--- config.mk ---
export PLATFORM = asap7
export DESIGN_NAME = trigger_network_sync
export DESIGN_NICKNAME = d
export VERILOG_FILES = /design/src/rtl/trigger_network_sync_pkg.sv /design/src/rtl/trigger_network_sync_flag_reduce.sv /design/src/rtl/trigger_network_sync.sv
export SDC_FILE = /design/constraint.sdc
export NUM_CORES = 1
export LEC_CHECK = 0
export BUFFER_PORTS_ARGS = -buffer_cell BUFx2_ASAP7_75t_R
export CAP_MARGIN = 20
export CORE_MARGIN = 1.2
export CORE_UTILIZATION = 40
export CORNER = BC
export CTS_CLUSTER_SIZE = 12
export DETAILED_ROUTE_END_ITERATION = 8
export REMOVE_ABC_BUFFERS = 1
export SLEW_MARGIN = 30
export SYNTH_ARGS = -nofsm -noshare
export SYNTH_HDL_FRONTEND = slang
export SYNTH_SLANG_ARGS = --single-unit
--- constraint.sdc ---
# times in ps, capacitances in fF
create_clock -name ap_clk -period 280 [get_ports ap_clk]
set_input_delay 28 -clock ap_clk [delete_from_list [all_inputs] [get_ports ap_clk]]
set_output_delay 28 -clock ap_clk [all_outputs]
set_load 1 [all_outputs]
--- src/rtl/trigger_network_sync_pkg.sv ---
// Shared types for the trigger network synchroniser.
// This file holds the network FSM state encoding.
package trigger_network_sync_pkg;

    typedef enum logic [1:0] {
        S_IDLE  = 2'd0,
        S_START = 2'd1,
        S_RUN   = 2'd2,
        S_DONE  = 2'd3
    } net_sync_state_e;

endpackage

--- src/rtl/trigger_network_sync_flag_reduce.sv ---
// Registered AND-reduce of one per-trigger flag vector.
// The flop has an asynchronous, active-high reset.
module trigger_flag_reduce #(
    parameter int N = 4
) (
    input  logic         clk,
    input  logic         rst,
    input  logic [N-1:0] flags,
    output logic         all_flag
);

    logic all_q;
    logic all_d;

    always_comb begin
        all_d = &flags;
    end

    always_ff @(posedge clk or posedge rst) begin
        if (rst) begin
            all_q <= 1'b0;
        end else begin
            all_q <= all_d;
        end
    end

    assign all_flag = all_q;

endmodule

--- src/rtl/trigger_network_sync.sv ---
// Network-level start/done handshake and consensus flags for a set of trigger FSMs.
// Each trigger is launched once per invocation; sync barriers are counted while running.
module trigger_network_sync
    import trigger_network_sync_pkg::*;
#(
    parameter int NUM_TRIGGERS = 4,
    parameter int ROUND_W      = 32
) (
    input  logic                    ap_clk,
    input  logic                    ap_rst,
    input  logic                    ap_start,
    output logic                    ap_done,
    output logic                    ap_idle,
    output logic                    ap_ready,
    input  logic [NUM_TRIGGERS-1:0] trig_sleep,
    input  logic [NUM_TRIGGERS-1:0] trig_sync_sleep,
    input  logic [NUM_TRIGGERS-1:0] trig_waited,
    input  logic [NUM_TRIGGERS-1:0] trig_idle,
    output logic [NUM_TRIGGERS-1:0] trig_start,
    output logic                    all_sleep,
    output logic                    all_sync_sleep,
    output logic                    all_waited,
    output logic [ROUND_W-1:0]      sync_rounds,
    output logic [1:0]              dbg_state
);

    net_sync_state_e         state_q, state_d;
    logic [NUM_TRIGGERS-1:0] launched_q, launched_d;
    logic [ROUND_W-1:0]      sync_rounds_q, sync_rounds_d;
    logic                    sync_prev_q, sync_prev_d;
    logic                    sync_edge;

    trigger_flag_reduce #(.N(NUM_TRIGGERS)) u_reduce_sleep (
        .clk(ap_clk), .rst(ap_rst), .flags(trig_sleep), .all_flag(all_sleep)
    );
    trigger_flag_reduce #(.N(NUM_TRIGGERS)) u_reduce_sync_sleep (
        .clk(ap_clk), .rst(ap_rst), .flags(trig_sync_sleep), .all_flag(all_sync_sleep)
    );
    trigger_flag_reduce #(.N(NUM_TRIGGERS)) u_reduce_waited (
        .clk(ap_clk), .rst(ap_rst), .flags(trig_waited), .all_flag(all_waited)
    );

    // Rising edge of the registered consensus marks one completed sync barrier.
    assign sync_edge   = all_sync_sleep & ~sync_prev_q;
    assign sync_prev_d = all_sync_sleep;

    always_comb begin
        state_d       = state_q;
        launched_d    = launched_q;
        sync_rounds_d = sync_rounds_q;
        trig_start    = '0;
        case (state_q)
            S_IDLE: begin
                if (ap_start) begin
                    state_d       = S_START;
                    launched_d    = '0;
                    sync_rounds_d = '0;
                end
            end
            S_START: begin
                // Once a trigger has left idle it stays launched, even if it finishes early.
                trig_start = ~launched_q;
                launched_d = launched_q | ~trig_idle;
                if (&launched_d) begin
                    state_d = S_RUN;
                end
            end
            S_RUN: begin
                if (sync_edge && (sync_rounds_q != {ROUND_W{1'b1}})) begin
                    sync_rounds_d = sync_rounds_q + ROUND_W'(1);
                end
                if (&trig_idle) begin
                    state_d = S_DONE;
                end
            end
            S_DONE: begin
                state_d = S_IDLE;
            end
            default: begin
                state_d = S_IDLE;
            end
        endcase
    end

    always_ff @(posedge ap_clk or posedge ap_rst) begin
        if (ap_rst) begin
            state_q       <= S_IDLE;
            launched_q    <= '0;
            sync_rounds_q <= '0;
            sync_prev_q   <= 1'b0;
        end else begin
            state_q       <= state_d;
            launched_q    <= launched_d;
            sync_rounds_q <= sync_rounds_d;
            sync_prev_q   <= sync_prev_d;
        end
    end

    assign ap_idle     = (state_q == S_IDLE);
    assign ap_done     = (state_q == S_DONE);
    assign ap_ready    = ap_done;
    assign sync_rounds = sync_rounds_q;
    assign dbg_state   = state_q;

endmodule

==> impl_metrics.toml <==
[status]
status = "finished, final reports clean"

[placed_design]
post-dp-hpwl_um = 612
place_congestion = 0.521
place_area_sq_um = 44.8
portBuffers = 62
place_inst = 432

[sta]
fin_crit_sh_pct = 89.2
min_period_ps = 250
tightestPinTransition_ps = 101
slew_viol_final = 0
hold_viol = 0
fmax_mhz = 4010
hold_ws_ps = 5.29
slew_headroom_pct = 68.3
fin_worst_skew_ps = 4.17
setup_viol = 0
finalSetupTns_ps = 0
rsz0062_at_grt = "false"

[floorplan]
dieArea_sq_um = 145
die_w_um = 12.0
core-area_sq_um = 90.3
ioPinCount = 63
dieHeight_um = 12.0
start_util_pct = 41.2
fp-row-count = 35

[power]
power_density_nw_per_um2 = 12700
swShare_pct = 40.2
intPower_mw = 0.349
p_leak_nw = 22.1
power_switching_mw = 0.235
p_comb_share_pct = 42.6
clkPwrFrac_pct = 25.1
p_seq_share_pct = 32.3
ir_drop_mv = 3.82

[critical_path]
cp_max_fo = 23
r2r_cells = 7
crit_path_frequent_cell = "BUFx3"
required_ps = 308
end_kind = "flip-flop"
slowest_delay_ps = 60
path_cells = "OR3x1 -> BUFx3 -> NOR3x1 -> AO31x2 -> BUFx3 -> AO221x1 -> OA21x2"
rrSetupSlack_ps = 30
crit_type = "flip-flop to flip-flop"
critPathSlowestCell = "DFFASRHQNx1"
worst_setup_path_start_kind = "flip-flop"
crit_arrival_ps = 278

[worst_hold_path]
hp-class = "input pin to flip-flop"
whs_path_depth = 3

[clocking]
h-tree-depth = 2
clockRootBuffer = "BUFx2"
clockBufferDepth = 2
cts.sinks = 42
cts_resized = 0
cts_tree = "built"
cts.reportedPaths.clkPinSlew_ps = 29
clk_latency_ps = 40
cts_buffers = 5

[final_layout]
finalInstanceArea_sq_um = 46.2
fin_cells = 446
fin_util_pct = 51.1
fin_nets = 394
area_growth_pct = 24.1
drive_gt1_share_pct = 33.5
n_antenna_cell = 0

[flow_run]
cap_viol_max_count = 0

[synthesis]
synthArstFlopShare_pct = 100
synth_seq_area_share_pct = 42.8
synthTopCellsByCount = "DFFASRHQNx1, INVx1, OA21x2"
yosysMostFrequentCell = "DFFASRHQNx1"
ys_top_cells_by_area = "DFFASRHQNx1, OA21x2, INVx1, OR3x1, OAI21x1"
synth-seq-cells = 42
netlist.area_leader.share_pct = 42.8
mappedNetlistArea_sq_um = 37.2
syn_avg_cell_area_sq_um = 0.138
synth_ff_type = "DFFASRHQNx1"
ys_types = 33
postSynthCellCount = 269
yosysTopAreaCell = "DFFASRHQNx1"
yosysWarnings = 1

[route]
drc = 0
vias_per_cell = 6.79
postRouteAntennaNets = 0
wl_um = 848
wl_per_cell_um = 1.90
via_count = 3029
route.m4.wl_um = 66
wl_m2_um = 343
wl_m3_um = 408
drtIter0Drc = 121
firstDrtPassIters = 4

[global_route]
grt_pass1_vias = 2830
grt_max_degree = 43
grt_usage_pct = 7.11
grt_remaining_overflow = 0
grt_first_pass_wirelength_um = 1380
layout make-up:
| type | instances | area, sq um |
|---|---|---|
| Inverter | 41 | 1.81 |
| Fill cell | 543 | 44.2 |
| Multi-Input combinational cell | 167 | 17.9 |
| Timing Repair Buffer | 76 | 5.72 |
| Clock buffer | 8 | 0.889 |
| Sequential cell | 42 | 15.9 |
| Tie cell | 42 | 1.84 |
| Tap cell | 70 | 2.04 |
final timing paths:
kind	endpoint	start
setup / recovery	sync_rounds[5]	sync_rounds[0]
hold / removal	launched_q[2]	trig_idle[2]
setup reg to reg	sync_rounds[5]	sync_rounds[0]
hold reg to reg	sync_prev_q	u_reduce_sync_sleep.all_flag
max in group asynchronous	sync_rounds[27]	ap_rst
min in group asynchronous	sync_rounds[9]	ap_rst
critical path: cells and delay by family (launching register included):
family | cells | cell delay (ps)
AO/OA/AOI/OAI | 3 | 69
buffers and inverters | 2 | 51
flip-flops | 1 | 60
AND/OR/NAND/NOR | 2 | 51
logic make-up after synthesis:
kind of cell | Yosys count | synth area share (%)
compound gates | 84 | 26.8
buf+inv | 59 | 8.82
flops | 42 | 42.8
other cells | 1 | 0.118
simple gates | 83 | 21.5
power groups by stage:
| stage | clock network, mW | registers [mW] | logic [mW] |
|---|---|---|---|
| after floorplan | 0 | 0.202 | 0.166 |
| after global placement | 0 | 0.193 | 0.247 |
| after detailed placement | 0 | 0.194 | 0.248 |
| after CTS | 0.149 | 0.189 | 0.250 |
| after global routing | 0.156 | 0.190 | 0.261 |
| final | 0.147 | 0.189 | 0.249 |
placed cells by master, fill, tap and decap left out, drive strengths merged:
cell type and instances:
AOI211 4, OAI21 13, TIEHI 42, INV 41, OR4 13, OA211 2
AO22 1, AND4 7, NOR3 3, DFFASRHQN 42, AOI22 4, OA31 1
AO222 1, AND2 3, AO221 7, AND3 8, BUF 84, NAND2 7
NOR2 10, AOI21 4, OR2 7, OR5 5, AO21 12, OR3 20
OA21 23, AO31 1, AO32 11
metal layers:
metal	global-route usage (%)	vias up	share of wire (%)
M1	-	1138	-
M2	16.5	1682	40
M3	14.0	174	48
M4	2.24	35	7.8
M5	1.90	0	3.5
M6	0	0	0
M7	0	-	0
registers in the layout (all words and copies together), names as in the netlist:
register	cells
u_reduce_waited.all_flag	1
u_reduce_sync_sleep.all_flag	1
u_reduce_sleep.all_flag	1
sync_prev_q	1
sync_rounds	32
launched_q	4
dbg_state	2
stage by stage:
step	power, mW	worst slack [ps]
floorplan	0.368	15.6
global route	0.608	21.6
finish	0.584	30.3
detailed placement	0.441	38.5
CTS	0.587	34.0
global placement	0.440	41.6
what timing repair did:
item	in CTS	in global routing
hold endpoints to repair	3	0
hold buffers	6	0
setup buffers	0	0
Power figures use the tool's default switching activity.
